`config.mk`:
```
export PLATFORM = ihp-sg13g2
export DESIGN_NAME = fetch_stage
export DESIGN_NICKNAME = d
export VERILOG_FILES = /design/src/rtl/cpu_types_pkg.sv /design/src/rtl/fetch_btb.sv /design/src/rtl/fetch_stage.sv
export SDC_FILE = /design/constraint.sdc
export NUM_CORES = 1
export LEC_CHECK = 0
export BUFFER_PORTS_ARGS = -buffer_cell sg13g2_buf_2
export CAP_MARGIN = 20
export CORE_MARGIN = 20
export CORE_UTILIZATION = 40
export CTS_BUF_LIST = sg13g2_buf_8
export DETAILED_ROUTE_END_ITERATION = 7
export PLACE_DENSITY = 0.87
export SKIP_CTS_REPAIR_TIMING = 1
export SYNTH_ARGS = -nofsm -noshare
export SYNTH_HDL_FRONTEND = slang
export SYNTH_SLANG_ARGS = --single-unit
```
`constraint.sdc`:
```
create_clock -name CLK -period 2 [get_ports CLK]
set_input_delay 0.4 -clock CLK [delete_from_list [all_inputs] [get_ports CLK]]
set_output_delay 0.4 -clock CLK [all_outputs]
set_load 0.01 [all_outputs]
```
`src/rtl/cpu_types_pkg.sv`:
```
// rtl/cpu_types_pkg.sv - shared types and helpers for the fetch stage and its BTB
package cpu_types_pkg;

  typedef logic [31:0] word_t;

  typedef enum logic [1:0] {
    RESET  = 2'd0,
    FETCH  = 2'd1,
    HALTED = 2'd2
  } fetch_state_t;

  // tag is stored right-aligned (pc shifted past index and byte offset)
  typedef struct packed {
    logic       valid;
    word_t      tag;
    word_t      target;
    logic [1:0] ctr;
  } btb_entry_t;

  localparam word_t      INSTR_BYTES    = 32'd4;
  localparam logic [1:0] CTR_WEAK_TAKEN = 2'b10;

  function automatic word_t pc_plus4(input word_t pc);
    return pc + INSTR_BYTES;
  endfunction

  function automatic logic [1:0] ctr_inc(input logic [1:0] c);
    return (c == 2'b11) ? c : c + 2'b01;
  endfunction

  function automatic logic [1:0] ctr_dec(input logic [1:0] c);
    return (c == 2'b00) ? c : c - 2'b01;
  endfunction

endpackage

```
`src/rtl/fetch_btb.sv`:
```
// rtl/fetch_btb.sv - direct-mapped branch target buffer with 2-bit counters
// Built into fetch_stage only when FETCH_BTB_EN is defined.
module fetch_btb import cpu_types_pkg::*; #(
  parameter int ENTRIES = 8
) (
  input  logic  clk_i,
  input  logic  rst_n_i,
  input  word_t lookup_pc_i,
  output logic  pred_taken_o,
  output word_t pred_target_o,
  input  logic  upd_en_i,
  input  word_t upd_pc_i,
  input  word_t upd_target_i,
  input  logic  upd_taken_i
);

  localparam int IDX_W = $clog2(ENTRIES);

  btb_entry_t       entries_q [ENTRIES];
  logic [IDX_W-1:0] lk_idx;
  logic [IDX_W-1:0] up_idx;
  word_t            lk_tag;
  word_t            up_tag;
  btb_entry_t       lk_e;
  btb_entry_t       up_e;
  logic             up_hit;

  assign lk_idx = lookup_pc_i[2 +: IDX_W];
  assign up_idx = upd_pc_i[2 +: IDX_W];
  assign lk_tag = lookup_pc_i >> (IDX_W + 2);
  assign up_tag = upd_pc_i >> (IDX_W + 2);
  assign lk_e   = entries_q[lk_idx];
  assign up_e   = entries_q[up_idx];
  assign up_hit = up_e.valid && (up_e.tag == up_tag);

  // lookup reads the registered array, so a same-cycle update is not visible
  assign pred_taken_o  = lk_e.valid && (lk_e.tag == lk_tag) && lk_e.ctr[1];
  assign pred_target_o = lk_e.target;

  always_ff @(posedge clk_i or negedge rst_n_i) begin
    if (!rst_n_i) begin
      for (int i = 0; i < ENTRIES; i++) begin
        entries_q[i] <= '0;
      end
    end else if (upd_en_i) begin
      if (upd_taken_i) begin
        if (up_hit) begin
          entries_q[up_idx].ctr    <= ctr_inc(up_e.ctr);
          entries_q[up_idx].target <= upd_target_i;
        end else begin
          entries_q[up_idx] <= '{valid: 1'b1, tag: up_tag,
                                 target: upd_target_i, ctr: CTR_WEAK_TAKEN};
        end
      end else if (up_hit) begin
        entries_q[up_idx].ctr <= ctr_dec(up_e.ctr);
      end
    end
  end

endmodule

```
`src/rtl/fetch_stage.sv`:
```
// rtl/fetch_stage.sv - instruction fetch stage: PC, fetch FSM, IF/ID control
// Optional branch target buffer enabled by macro FETCH_BTB_EN.
module fetch_stage import cpu_types_pkg::*; #(
  parameter word_t PC_INIT     = 32'h0000_0000,
  parameter int    BTB_ENTRIES = 8
) (
  input  logic  CLK,
  input  logic  nRST,
  output logic  imemREN,
  output word_t imemaddr,
  input  logic  ihit,
  input  word_t imemload,
  input  logic  stall,
  input  logic  halt,
  input  logic  redirect,
  input  word_t redirect_pc,
  input  logic  bt_update,
  input  word_t bt_pc,
  input  word_t bt_target,
  input  logic  bt_taken,
  output word_t pcplus4_out,
  output word_t instr_out,
  output word_t next_pc_out,
  output logic  fetch_valid,
  output logic  flush_out
);

  if (BTB_ENTRIES < 2 || BTB_ENTRIES > 64 ||
      (BTB_ENTRIES & (BTB_ENTRIES - 1)) != 0) begin : g_bad_btb_entries
    $error("BTB_ENTRIES must be a power of two in 2..64");
  end

  fetch_state_t state_q;
  word_t        pc_q;
  word_t        pc_d;
  logic         ren_q;
  logic         in_fetch;
  word_t        pc_inc;
  logic         pred_taken;
  word_t        pred_target;
  logic         unused_in;

  assign in_fetch = (state_q == FETCH);
  assign pc_inc   = pc_plus4(pc_q);

`ifdef FETCH_BTB_EN
  fetch_btb #(.ENTRIES(BTB_ENTRIES)) u_btb (
    .clk_i         (CLK),
    .rst_n_i       (nRST),
    .lookup_pc_i   (pc_q),
    .pred_taken_o  (pred_taken),
    .pred_target_o (pred_target),
    .upd_en_i      (bt_update),
    .upd_pc_i      (bt_pc),
    .upd_target_i  (bt_target),
    .upd_taken_i   (bt_taken)
  );
  assign unused_in = ^redirect_pc[1:0];
`else
  assign pred_taken  = 1'b0;
  assign pred_target = pc_inc;
  assign unused_in   = ^{redirect_pc[1:0], bt_update, bt_pc, bt_target, bt_taken};
`endif

  assign next_pc_out = pred_taken ? pred_target : pc_inc;
  assign pcplus4_out = pc_inc;
  assign instr_out   = imemload;
  assign imemREN     = ren_q;
  assign imemaddr    = in_fetch ? pc_q : '0;

  assign fetch_valid = in_fetch && !halt && !redirect && !stall && ihit;
  // flush is forced during reset so IF/ID never holds a stale word across it
  assign flush_out   = !nRST || (in_fetch && !halt && redirect);

  always_comb begin
    pc_d = pc_q;
    if (in_fetch && !halt) begin
      if (redirect) begin
        pc_d = {redirect_pc[31:2], 2'b00};
      end else if (!stall && ihit) begin
        pc_d = next_pc_out;
      end
    end
  end

  always_ff @(posedge CLK or negedge nRST) begin
    if (!nRST) begin
      state_q <= RESET;
      pc_q    <= PC_INIT;
      ren_q   <= 1'b0;
    end else begin
      pc_q <= pc_d;
      case (state_q)
        RESET: begin
          state_q <= FETCH;
          ren_q   <= 1'b1;
        end
        FETCH: begin
          if (halt) begin
            state_q <= HALTED;
            ren_q   <= 1'b0;
          end
        end
        HALTED: begin
          state_q <= HALTED;
          ren_q   <= 1'b0;
        end
        default: begin
          state_q <= RESET;
          ren_q   <= 1'b0;
        end
      endcase
    end
  end

endmodule

```
Yosys cells after proc, flatten, opt, wreduce, memory -nomap -nowiden --
Index checks and enable logic that the tools add are counted.
Storage, ports and cells: memory bits (writable) 0, bits in read-only memories 0, bits in latches 0, memories kept 0, flip-flop bits (word level) 35, logic and storage cells 28, output and inout bits 131, bits of input ports 136
Cells by class: order comparisons 0, shift operators 0, add/sub/neg operators 1, mux-type cells 7, reductions and logical operators 14, bitwise operators 0, $mul 0, equality and inequality tests 3, divide/modulo/power cells 0
Operator list (count):
- $mux 32 | 3
- $add 32x3->32 const B | 1
- $logic_and 1x1->1 | 6
- $pmux 2 s3 | 1
- $logic_not 1->1 | 4
- $eq 2x1->1 const B | 1
- $eq 2x2->1 const B | 1
- $logic_not 2->1 | 1
- $mux 2 | 1
- $ne 2x2->1 const B | 1
- $pmux 1 s2 | 1
- $reduce_and 2->1 | 1
- $reduce_bool 2->1 | 1
- $logic_or 1x1->1 | 1
- $mux 1 | 1

Depth between registers and ports, before layout --
Gate-level depths: netlist of run 1.
word-level depth 5, gate-level depth with buffers 8, mapped depth without buffers 5

Least setup slack after synthesis of run 1 --
OpenSTA, ideal clock, no wires.
path type flip-flop to output port, start reg pc_q[2], end out pcplus4_out[31], data arrival time 1.303 ns, data required time 1.600 ns, stages on the path, launching flop included 9, path slack 0.297 ns, cell sequence dfrbpq_1 buf_8 and4_1 buf_2 nand3_1 nor4_2 nand3_1 xnor2_1 buf_1
Between the ends: word-level cells in the longest chain between the ends 1
Ends and longest elaborated chain:
- start, declared | RTL line fetch_stage.sv:34 | word_t pc_q;
- start signal, assigned | RTL line fetch_stage.sv:92 | pc_q <= pc_d;
- $add 32x3->32 | RTL line cpu_types_pkg.sv:24 | return pc + INSTR_BYTES;
- end, declared | RTL line fetch_stage.sv:21 | output word_t pcplus4_out,
Every way passes these cells.

Final worst setup path of run 1 --
start reg pc_q[16], end out pcplus4_out[30]
The elaborated chain is that of the path after synthesis.

==> results.toml, run 1 <==
[status]
status = "completed"

[route]
via_count = 3180
drtIter0Drc = 315
viasPerCell = 6.35
wl_per_cell_um = 29.5
dr.pass1.iters = 5
drc = 0
finalWirelength_um = 14800
ant_nets = 0

[finish]
final_cell_mix = "buf_2 (134), nor2_1 (39), buf_1 (38)"
nets = 639
final_common_cell = "buf_2"
nFillCells = 742
antennaDiodeCount = 0
area_growth_syn_to_layout_pct = 21.5
drive_above_1_share = 0.305

[run]
cap_violations = 0

[timing]
post-route-period-util = 0.971
fin_skew_ps = 2.70
drv_fanout = 0
slew_headroom = 0.822
finalSetupViolCount = 0
fmax_mhz = 515
hold_viol = 0
tns_ps = 0
slew_viol_final = 0
tightestPinTransition_ps = 447
holdWs_ps = 309
fin_crit_ps = 1940

[clock_tree]
cts_made_buffers = 9
clk_pin_slew_ps = 20
htree_levels = 3
clockBufferDepth = 2
cts_tree = "done"
clock_sinks = 32
clockRootBuffer = "buf_8"
clock_latency_ps = 170

[global_route]
grt_pass1_wl_um = 21500
antenna_found_initial = 0
grt_overflow = 0
grt_max_degree = 9
first_global_vias = 2954
grtUsageTotal = 0.0819

[synthesis]
ys_seq_elements = 32
synth_cells = 405
ys_warn_count = 1
postSynthAreaPerCell_sq_um = 12.6
ys_seq_area_frac = 0.308
synth_area_sq_um = 5090
ys_types = 30

[die]
design.die.area_sq_um = 23400
num_rows = 29
core_area_sq_um = 12300
die_height_um = 153
taps = 0
ioPinCount = 267
start_util = 0.413
die_w_um = 153

[pwr]
ir_drop_mv = 6.98
leakagePower_uw = 0.416
power_per_cell_area_nw_per_um2 = 605

[critical_path]
required_ps = 1600
critPathMaxFanout = 6
startpoint_type = "register"
cp_data_arrival_time_ps = 1540
end_kind = "output pin"
crit_type = "register to output pin"

[place]
routabilityCongestion = 0.549
port_buffers = 128
hpwl_um = 12100

[hold_path]
hp-class = "register to register"
-- synth_stat cells --
library cell	n	area (sq um)
tielo	1	7.26
xor2_1	5	72.6
nor2_1	39	283
nand2_1	22	160
nor4_2	2	43.5
buf_8	1	23.6
nor3_2	1	16.3
and3_1	5	63.5
nand4_1	12	131
nand2b_1	8	72.6
mux2_1	6	109
or2_1	2	18.1
nor4_1	2	21.8
and2_1	29	263
nand3b_1	5	63.5
xnor2_1	24	348
nor3_1	13	118
a21oi_1	12	109
a221oi_1	4	58.1
nand3_1	22	200
nor2b_1	2	18.1
or4_1	3	43.5
a21o_1	4	50.8
o21ai_1	28	254
and4_1	12	174
buf_2	2	18.1
a22oi_1	8	86.8
inv_1	12	65.3
buf_1	87	631
dfrbpq_1	32	1570
-- per-stage QoR --
| step | setup WS (ps) | std cells | cell area, sq um | power (uW) | utilization |
|---|---|---|---|---|---|
| 2_1_floorplan | 297 | 410 | 5130 | 2430 | - |
| 3_3_place_gp | 198 | 484 | 5880 | 3170 | 0.478 |
| 3_5_place_dp | 140 | 484 | 5880 | 3240 | 0.478 |
| 6_report | 57.2 | 501 | 6180 | 3740 | 0.502 |
| 5_1_grt | -13.3 | 501 | 6180 | 3960 | 0.502 |
| 4_1_cts | -56.3 | 493 | 6090 | 3760 | 0.495 |
-- flip-flops by register name, indices dropped and copies added, names as in the netlist --
signal   count
state_q      2
pc_q        30
-- routing by layer --
metal | GRT usage | routed length, um | vias up
Metal4 | 0.00507 | 971 | 2
Metal1 | - | - | 1533
Metal2 | 0.216 | 7570 | 1474
Metal3 | 0.119 | 6250 | 171
Metal5 | 0 | 6 | -
-- cells by family after synthesis --
| family | count (synthesis) | synth area share |
|---|---|---|
| compound gates | 56 | 0.110 |
| xor+xnor | 29 | 0.0827 |
| buf+inv | 102 | 0.145 |
| flops | 32 | 0.308 |
| mux | 6 | 0.0214 |
| other cells | 1 | 0.00143 |
| simple gates | 179 | 0.332 |
-- area by class of cell --
| cell class | count | area (sq um) | share of cell area |
|---|---|---|---|
| multi-input cells | 270 | 2800 | 0.452 |
| flip-flops and latches | 32 | 1570 | 0.254 |
| repair buffers | 172 | 1490 | 0.241 |
| clock buffers | 9 | 212 | 0.0343 |
| inverters | 12 | 65.3 | 0.0106 |
| tie cells | 6 | 43.5 | 0.00704 |
-- worst max-delay path: stages (launching register included) --
cell	delay [ps]
dfrbpq_1	260
and4_2	230
nand4_1	160
nor4_2	220
buf_2	150
and2_1	110
xor2_1	120
buf_2	110
-- path summary, 6_finish.rpt --
check / depth (start not counted) / endpoint / slack, ps / start
setup / recovery: 7 / pcplus4_out[30] / 60 / pc_q[16]$_DFFE_PN0P_
hold / removal: 1 / state_q[0]$_DFFE_PN0P_ / 310 / state_q[1]$_DFFE_PN0P_
setup reg to reg: 7 / pc_q[17]$_DFFE_PN0P_ / 430 / state_q[0]$_DFFE_PN0P_
hold reg to reg: 1 / state_q[0]$_DFFE_PN0P_ / 310 / state_q[1]$_DFFE_PN0P_
max in group asynchronous: 3 / pc_q[27]$_DFFE_PN0P_ / 960 / nRST
min in group asynchronous: 1 / pc_q[30]$_DFFE_PN0P_ / 430 / nRST
-- power by group --
group          switching (uW)  total [uW]  internal (uW)
registers                 237        1460           1220
clock network             178         507            329
logic                     990        1780            786
(Power assumes the default switching activity.)
==> run 2: changes to the inputs <==
--- a/config.mk
+++ b/config.mk
@@ -5,13 +5,14 @@
 export SDC_FILE = /design/constraint.sdc
 export NUM_CORES = 1
 export LEC_CHECK = 0
+export ABC_AREA = 1
 export BUFFER_PORTS_ARGS = -buffer_cell sg13g2_buf_2
 export CAP_MARGIN = 20
 export CORE_MARGIN = 20
 export CORE_UTILIZATION = 40
 export CTS_BUF_LIST = sg13g2_buf_8
 export DETAILED_ROUTE_END_ITERATION = 7
-export PLACE_DENSITY = 0.87
+export PLACE_DENSITY = 0.92
 export SKIP_CTS_REPAIR_TIMING = 1
 export SYNTH_ARGS = -nofsm -noshare
 export SYNTH_HDL_FRONTEND = slang
==> run 2 against run 1 <==
  * The flow now finishes with violations (setup timing)
  * Maximum frequency decreased by 24%
  * Die area decreased by 10%
  * Synthesized cell count decreased by 7.2%
  * Critical path type unchanged
  * Worst setup slack got worse by 610 ps
  * Synthesized area decreased by 14%
  * Combinational power increased by 9%
  * Final area decreased by 6.4%
  * Global-route usage decreased by 0.41 points
  * Utilization increased by 6.3 points
  * Sequential share of layout area increased by 1.7 points
  * Final cell count increased by 1.4%
  * Critical endpoint is now next_pc_out[31]
==> results.toml, run 2 <==
[synthesis]
yosysMostFrequentCell = "buf_1"
synth_area_sq_um = 4380
synth_ff_type = "dfrbpq_1"
ys_types = 22
ys_seq_area_frac = 0.358
ys_warn_count = 1
ys_seq_elements = 32
synthTopCellsByArea = "dfrbpq_1 (36%), buf_1 (13%), o21ai_1 (8.7%), a21oi_1 (6.8%), inv_1 (6.8%)"
synth_top_area_share = 0.358
synth_commonest_cells = "buf_1 (80), inv_1 (55), o21ai_1 (42)"
synth_top_area_cell = "dfrbpq_1"
postSynthAreaPerCell_sq_um = 11.6
synth_cells = 376

[finish]
nets = 640
final_core_util = 0.565
drive_above_1_share = 0.323
largest_reg_flops = 30
nFillCells = 596
largest-register = "pc_q"
final_common_cell = "buf_2"
final_cell_mix = "buf_2 (129), buf_1 (64), inv_1 (58)"
antennaDiodeCount = 0
area_growth_syn_to_layout_pct = 32.1
reg_top3 = "pc_q (30), state_q (2)"

[die]
die_height_um = 145
taps = 0
design.die.area_sq_um = 20900
num_rows = 26
core_area_sq_um = 10200
die_w_um = 145
ioPinCount = 267
start_util = 0.428

[timing]
slew_viol_final = 0
finalSetupViolCount = 39
post-route-period-util = 1.27
setup_slack_ps = -549
grt_setup_unrepaired = "true"
tightestPinTransition_ps = 245
hold_viol = 0
slew_headroom = 0.902
tns_ps = -11920
fmax_mhz = 392
fin_skew_ps = 3.30
fin_crit_ps = 2550
drv_fanout = 0

[route]
dr.pass1.iters = 4
finalWirelength_um = 12400
ant_nets = 0
viasPerCell = 5.37
drc = 0
wl_per_cell_um = 24.5
via_count = 2730
drtIter0Drc = 153

[critical_path]
required_ps = 1600
r2r-start = "pc_q[2]$_DFFE_PN0P_"
timing.rr.end = "pc_q[28]$_DFFE_PN0P_"
startpoint_type = "register"
crit_type = "register to output pin"
r2r_cells = 17
critPathMaxFanout = 8
cp_data_arrival_time_ps = 2150
cp.buffers_inverters = 2
path_cells = "nand2_2 > nor3_2 > nand4_1 > nor3_2 > nand4_1 > nor3_2 > nand4_1 > nor3_2 > nand4_1 > nor3_2 > buf_8 > nand4_1 > nand2_1 > buf_2"
reg2reg_slack_ps = -250
end_kind = "output pin"
crit_slowest_cell = "dfrbpq_2"
cp_top_family = "simple AND/OR/NAND/NOR gates"
slowest_delay_ps = 190

[status]
violations = "setup timing"
status = "complete, but fails checks"

[run]
cap_violations = 0

[global_route]
grt_overflow = 0
grt_pass1_wl_um = 18400
first_global_vias = 2744
grt_max_degree = 9
grtUsageTotal = 0.0778
antenna_found_initial = 0

[place]
port_buffers = 128
routabilityCongestion = 0.592
hpwl_um = 10300

[clock_tree]
cts_made_buffers = 9
clockRootBuffer = "buf_8"
clock_sinks = 32
clockBufferDepth = 2
clk_pin_slew_ps = 30
htree_levels = 3
cts_tree = "done"
clock_latency_ps = 170

[hold_path]
hold-path-endpoint = "state_q[0]$_DFFE_PN0P_"
hold_start = "state_q[1]$_DFFE_PN0P_"
hp-class = "register to register"
holdPathStages = 1

[pwr]
p_total_uw = 3890
leakagePower_uw = 0.313
power_per_cell_area_nw_per_um2 = 673
ir_drop_mv = 7.87
run 2: cell count changes in the layout (fill, tap and decap cells not counted), moves of 6 or more:
cell,before,now
nor3_1,11,0
and2_1,29,2
xnor2_1,24,16
and4_1,11,0
o21ai_1,28,42
inv_1,12,58
nand2b_1,8,1
a21oi_1,12,31
mux2_1,6,0
nand4_1,12,6
buf_1,38,64
nand2_1,21,30
nand3_1,22,6
run 2: worst max path at each step:
| stage | startpoint | endpoint | slack [ps] | cells past startpoint |
|---|---|---|---|---|
| after floorplan | pc_q[3]$_DFFE_PN0P_ | pcplus4_out[28] | -710 | 13 |
| after global placement | pc_q[5]$_DFFE_PN0P_ | next_pc_out[28] | -320 | 14 |
| after detailed placement | pc_q[5]$_DFFE_PN0P_ | pcplus4_out[31] | -370 | 14 |
| after CTS | pc_q[5]$_DFFE_PN0P_ | pcplus4_out[31] | -560 | 14 |
| after global routing | pc_q[3]$_DFFE_PN0P_ | pcplus4_out[29] | -780 | 15 |
| final | pc_q[2]$_DFFE_PN0P_ | next_pc_out[31] | -550 | 14 |
run 2: final cells by class:
class | count | area, sq um | share of cell area
multi-input cells | 203 | 1910 | 0.330
clock buffers | 9 | 212 | 0.0367
inverters | 56 | 312 | 0.0539
repair buffers | 196 | 1710 | 0.295
tie cells | 6 | 43.5 | 0.00752
clock inverters | 6 | 32.7 | 0.00564
flip-flops and latches | 32 | 1570 | 0.271
run 2: cells by family (layout without fill, tap and decap cells):
| family | Yosys count | count (layout) | share of synthesized area |
|---|---|---|---|
| simple gates | 102 | 102 | 0.193 |
| compound gates | 84 | 84 | 0.178 |
| xor+xnor | 17 | 17 | 0.0563 |
| flops | 32 | 32 | 0.358 |
| buf+inv | 140 | 267 | 0.213 |
| other cells | 1 | 6 | 0.00166 |
run 2: through the flow:
step	setup slack (ps)	instance area (sq um)	std cells	hold WS, ps
2_1_floorplan	-707	4440	381	250
3_3_place_gp	-323	5410	484	260
3_5_place_dp	-366	5410	484	291
4_1_cts	-564	5660	499	299
5_1_grt	-781	5790	508	317
6_report	-549	5790	508	297
run 2: report_power, final:
part	switching, uW	internal (uW)
combinational	1100	841
sequential	141	1280
clock	196	339
run 2: metal layers:
metal   vias up  global-route usage  wire (um)
Metal1     1402                   -          -
Metal2     1253               0.198       6860
Metal4        0             0.00240        298
Metal5        -                   0          0
Metal3       75               0.120       5280
==> run 3: changes to the inputs <==
--- a/config.mk
+++ b/config.mk
@@ -12,7 +12,7 @@
 export CORE_UTILIZATION = 40
 export CTS_BUF_LIST = sg13g2_buf_8
 export DETAILED_ROUTE_END_ITERATION = 7
-export PLACE_DENSITY = 0.92
+export PLACE_DENSITY = 0.93
 export SKIP_CTS_REPAIR_TIMING = 1
 export SYNTH_ARGS = -nofsm -noshare
 export SYNTH_HDL_FRONTEND = slang
==> run 3 against run 2 <==
  * The flow still finishes with violations (setup timing)
  * Die area did not move
  * Worst setup slack got worse by 53 ps
  * Count of clock-buffer cells in the layout did not move
  * Clock skew barely moved
  * Critical path depth rose by 2
  * Clock power fell by 0.7%
  * Via count rose by 1.8%
  * Utilization rose by 0.089 points
  * Non-clock buffer count rose by 4
  * Sequential share of layout area barely moved
  * Register-to-register slack barely moved
  * Maximum frequency fell by 2.0%
  * Critical path type unchanged
  * Largest cell class unchanged
==> results.toml, run 3 (synthesized netlist as in run 2, its figures left out) <==
[timing]
slew_viol_final = 0
fmax_mhz = 384
slew_headroom = 0.871
fin_crit_ps = 2600
hold_viol = 0
post-route-period-util = 1.30
tightestPinTransition_ps = 323
setup_slack_ps = -602
fin_skew_ps = 2.80
grt_setup_unrepaired = "true"
drv_fanout = 0
finalSetupViolCount = 40

[pwr]
leakagePower_uw = 0.312
seqPwrFrac = 0.365
internal_power_uw = 2450
p_sw_uw = 1430
pwr-share-clk = 0.137
combinationalPowerShare = 0.498
ir_drop_mv = 6.35
p_sw_frac = 0.369
power_per_cell_area_nw_per_um2 = 670

[die]
num_rows = 26
die_height_um = 145
ioPinCount = 267
start_util = 0.428
core_area_sq_um = 10200
die_w_um = 145
taps = 0
design.die.area_sq_um = 20900

[critical_path]
cp_data_arrival_time_ps = 2200
critPathMaxFanout = 8
cpMostUsedCell = "nor3_2"
crit_type = "register to output pin"
slowest_delay_ps = 200
end_kind = "output pin"
cp.buffers_inverters = 4
required_ps = 1600
startpoint_type = "register"
cp_top_family = "simple AND/OR/NAND/NOR gates"
crit_slowest_cell = "nand4_1"
path_cells = "nand2_2 > nor3_2 > nand4_1 > buf_2 > nor3_2 > nand4_1 > nor3_2 > nand4_1 > nor3_2 > nand4_1 > nor3_2 > buf_8 > nand3_1 > nand2_1 > inv_2 > buf_2"

[route]
dr.pass1.iters = 4
drc = 0
via_count = 2778
ant_nets = 0
wl_per_cell_um = 24.6
finalWirelength_um = 12600
drtIter0Drc = 186
viasPerCell = 5.43

[status]
status = "complete, but fails checks"
violations = "setup timing"

[finish]
final_common_cell = "buf_2"
nets = 644
antennaDiodeCount = 0
final_cell_mix = "buf_2 (129), buf_1 (69), inv_1 (59)"
reg_top3 = "pc_q (30), state_q (2)"
drive_above_1_share = 0.316
largest-register = "pc_q"
final_core_util = 0.566
largest_reg_flops = 30
area_growth_syn_to_layout_pct = 32.4

[hold_path]
hp-class = "register to register"

[place]
pre_cts_ws_ps = -429
port_buffers = 128
routabilityCongestion = 0.594
hpwl_um = 10400

[clock_tree]
clock_latency_ps = 170
clk_pin_slew_ps = 30
clockRootBuffer = "buf_8"
clockBufferDepth = 2
htree_levels = 3
cts_tree = "done"
clock_sinks = 32
cts_made_buffers = 9

[global_route]
grtUsageTotal = 0.0773
antenna_found_initial = 0
grt_pass1_wl_um = 18300
first_global_vias = 2698
grt_max_degree = 9
grt_overflow = 0

[run]
cap_violations = 0
-- run 3: changes by cell type in the layout (fill, tap and decap cells not counted), sizes merged --
cell,before,now
buf,205,209
-- run 3: path summary, 6_finish.rpt --
| kind | endpoint | start | cells after the start | slack, ps |
|---|---|---|---|---|
| min in group asynchronous | pc_q[30]$_DFFE_PN0P_ | nRST | 1 | 490 |
| max in group asynchronous | pc_q[17]$_DFFE_PN0P_ | nRST | 3 | 980 |
| setup reg to reg | pc_q[27]$_DFFE_PN0P_ | pc_q[2]$_DFFE_PN0P_ | 17 | -260 |
| setup / recovery | next_pc_out[29] | pc_q[2]$_DFFE_PN0P_ | 16 | -600 |
| hold reg to reg | state_q[0]$_DFFE_PN0P_ | state_q[1]$_DFFE_PN0P_ | 1 | 280 |
| hold / removal | state_q[0]$_DFFE_PN0P_ | state_q[1]$_DFFE_PN0P_ | 1 | 280 |
-- run 3: final cells by class --
type                            instances  area (sq um)
Sequential cell                        32          1570
Inverter                               56           310
Tie cell                                6          43.5
Clock buffer                            9           212
Fill cell                             599          4440
Timing Repair Buffer                  200          1720
Clock inverter                          6          32.7
Multi-Input combinational cell        203          1910
-- run 3: worst register-to-register path, stage delays in order (launching register included) --
cell	delay (ps)
dfrbpq_2	190
nand2_2	60
nor3_2	90
nand4_1	120
buf_2	110
nor3_2	90
nand4_1	160
nor3_2	160
nand4_1	200
nor3_2	120
nand4_1	180
nor3_2	130
buf_8	110
buf_1	70
xnor2_1	120
buf_1	120
o21ai_1	60
o21ai_1	40
-- run 3: power by group through the flow --
| stage | Combinational (uW) | Clock [uW] | Sequential [uW] |
|---|---|---|---|
| 2_1_floorplan | 1040 | 0 | 1400 |
| 3_3_place_gp | 1820 | 0 | 1400 |
| 3_5_place_dp | 1870 | 0 | 1420 |
| 4_1_cts | 1890 | 539 | 1410 |
| 5_1_grt | 2110 | 567 | 1440 |
| 6_report | 1930 | 531 | 1420 |
-- run 3: per-layer routing --
layer | track usage | wire length, um | vias to the layer above
Metal1 | - | - | 1404
Metal2 | 0.191 | 6680 | 1281
Metal3 | 0.124 | 5530 | 90
Metal4 | 0.00262 | 350 | 3
Metal5 | 0 | 28 | -
-- run 3: through the flow --
step	std cells	total power [uW]	hold WS (ps)	cell area, sq um	TNS [ps]
after floorplan	381	2440	250	4440	-13480
after global placement	483	3220	260	5410	-6400
after detailed placement	483	3300	271	5410	-8360
after CTS	498	3840	278	5650	-13900
after global routing	512	4120	288	5800	-20170
final	512	3880	278	5800	-13920
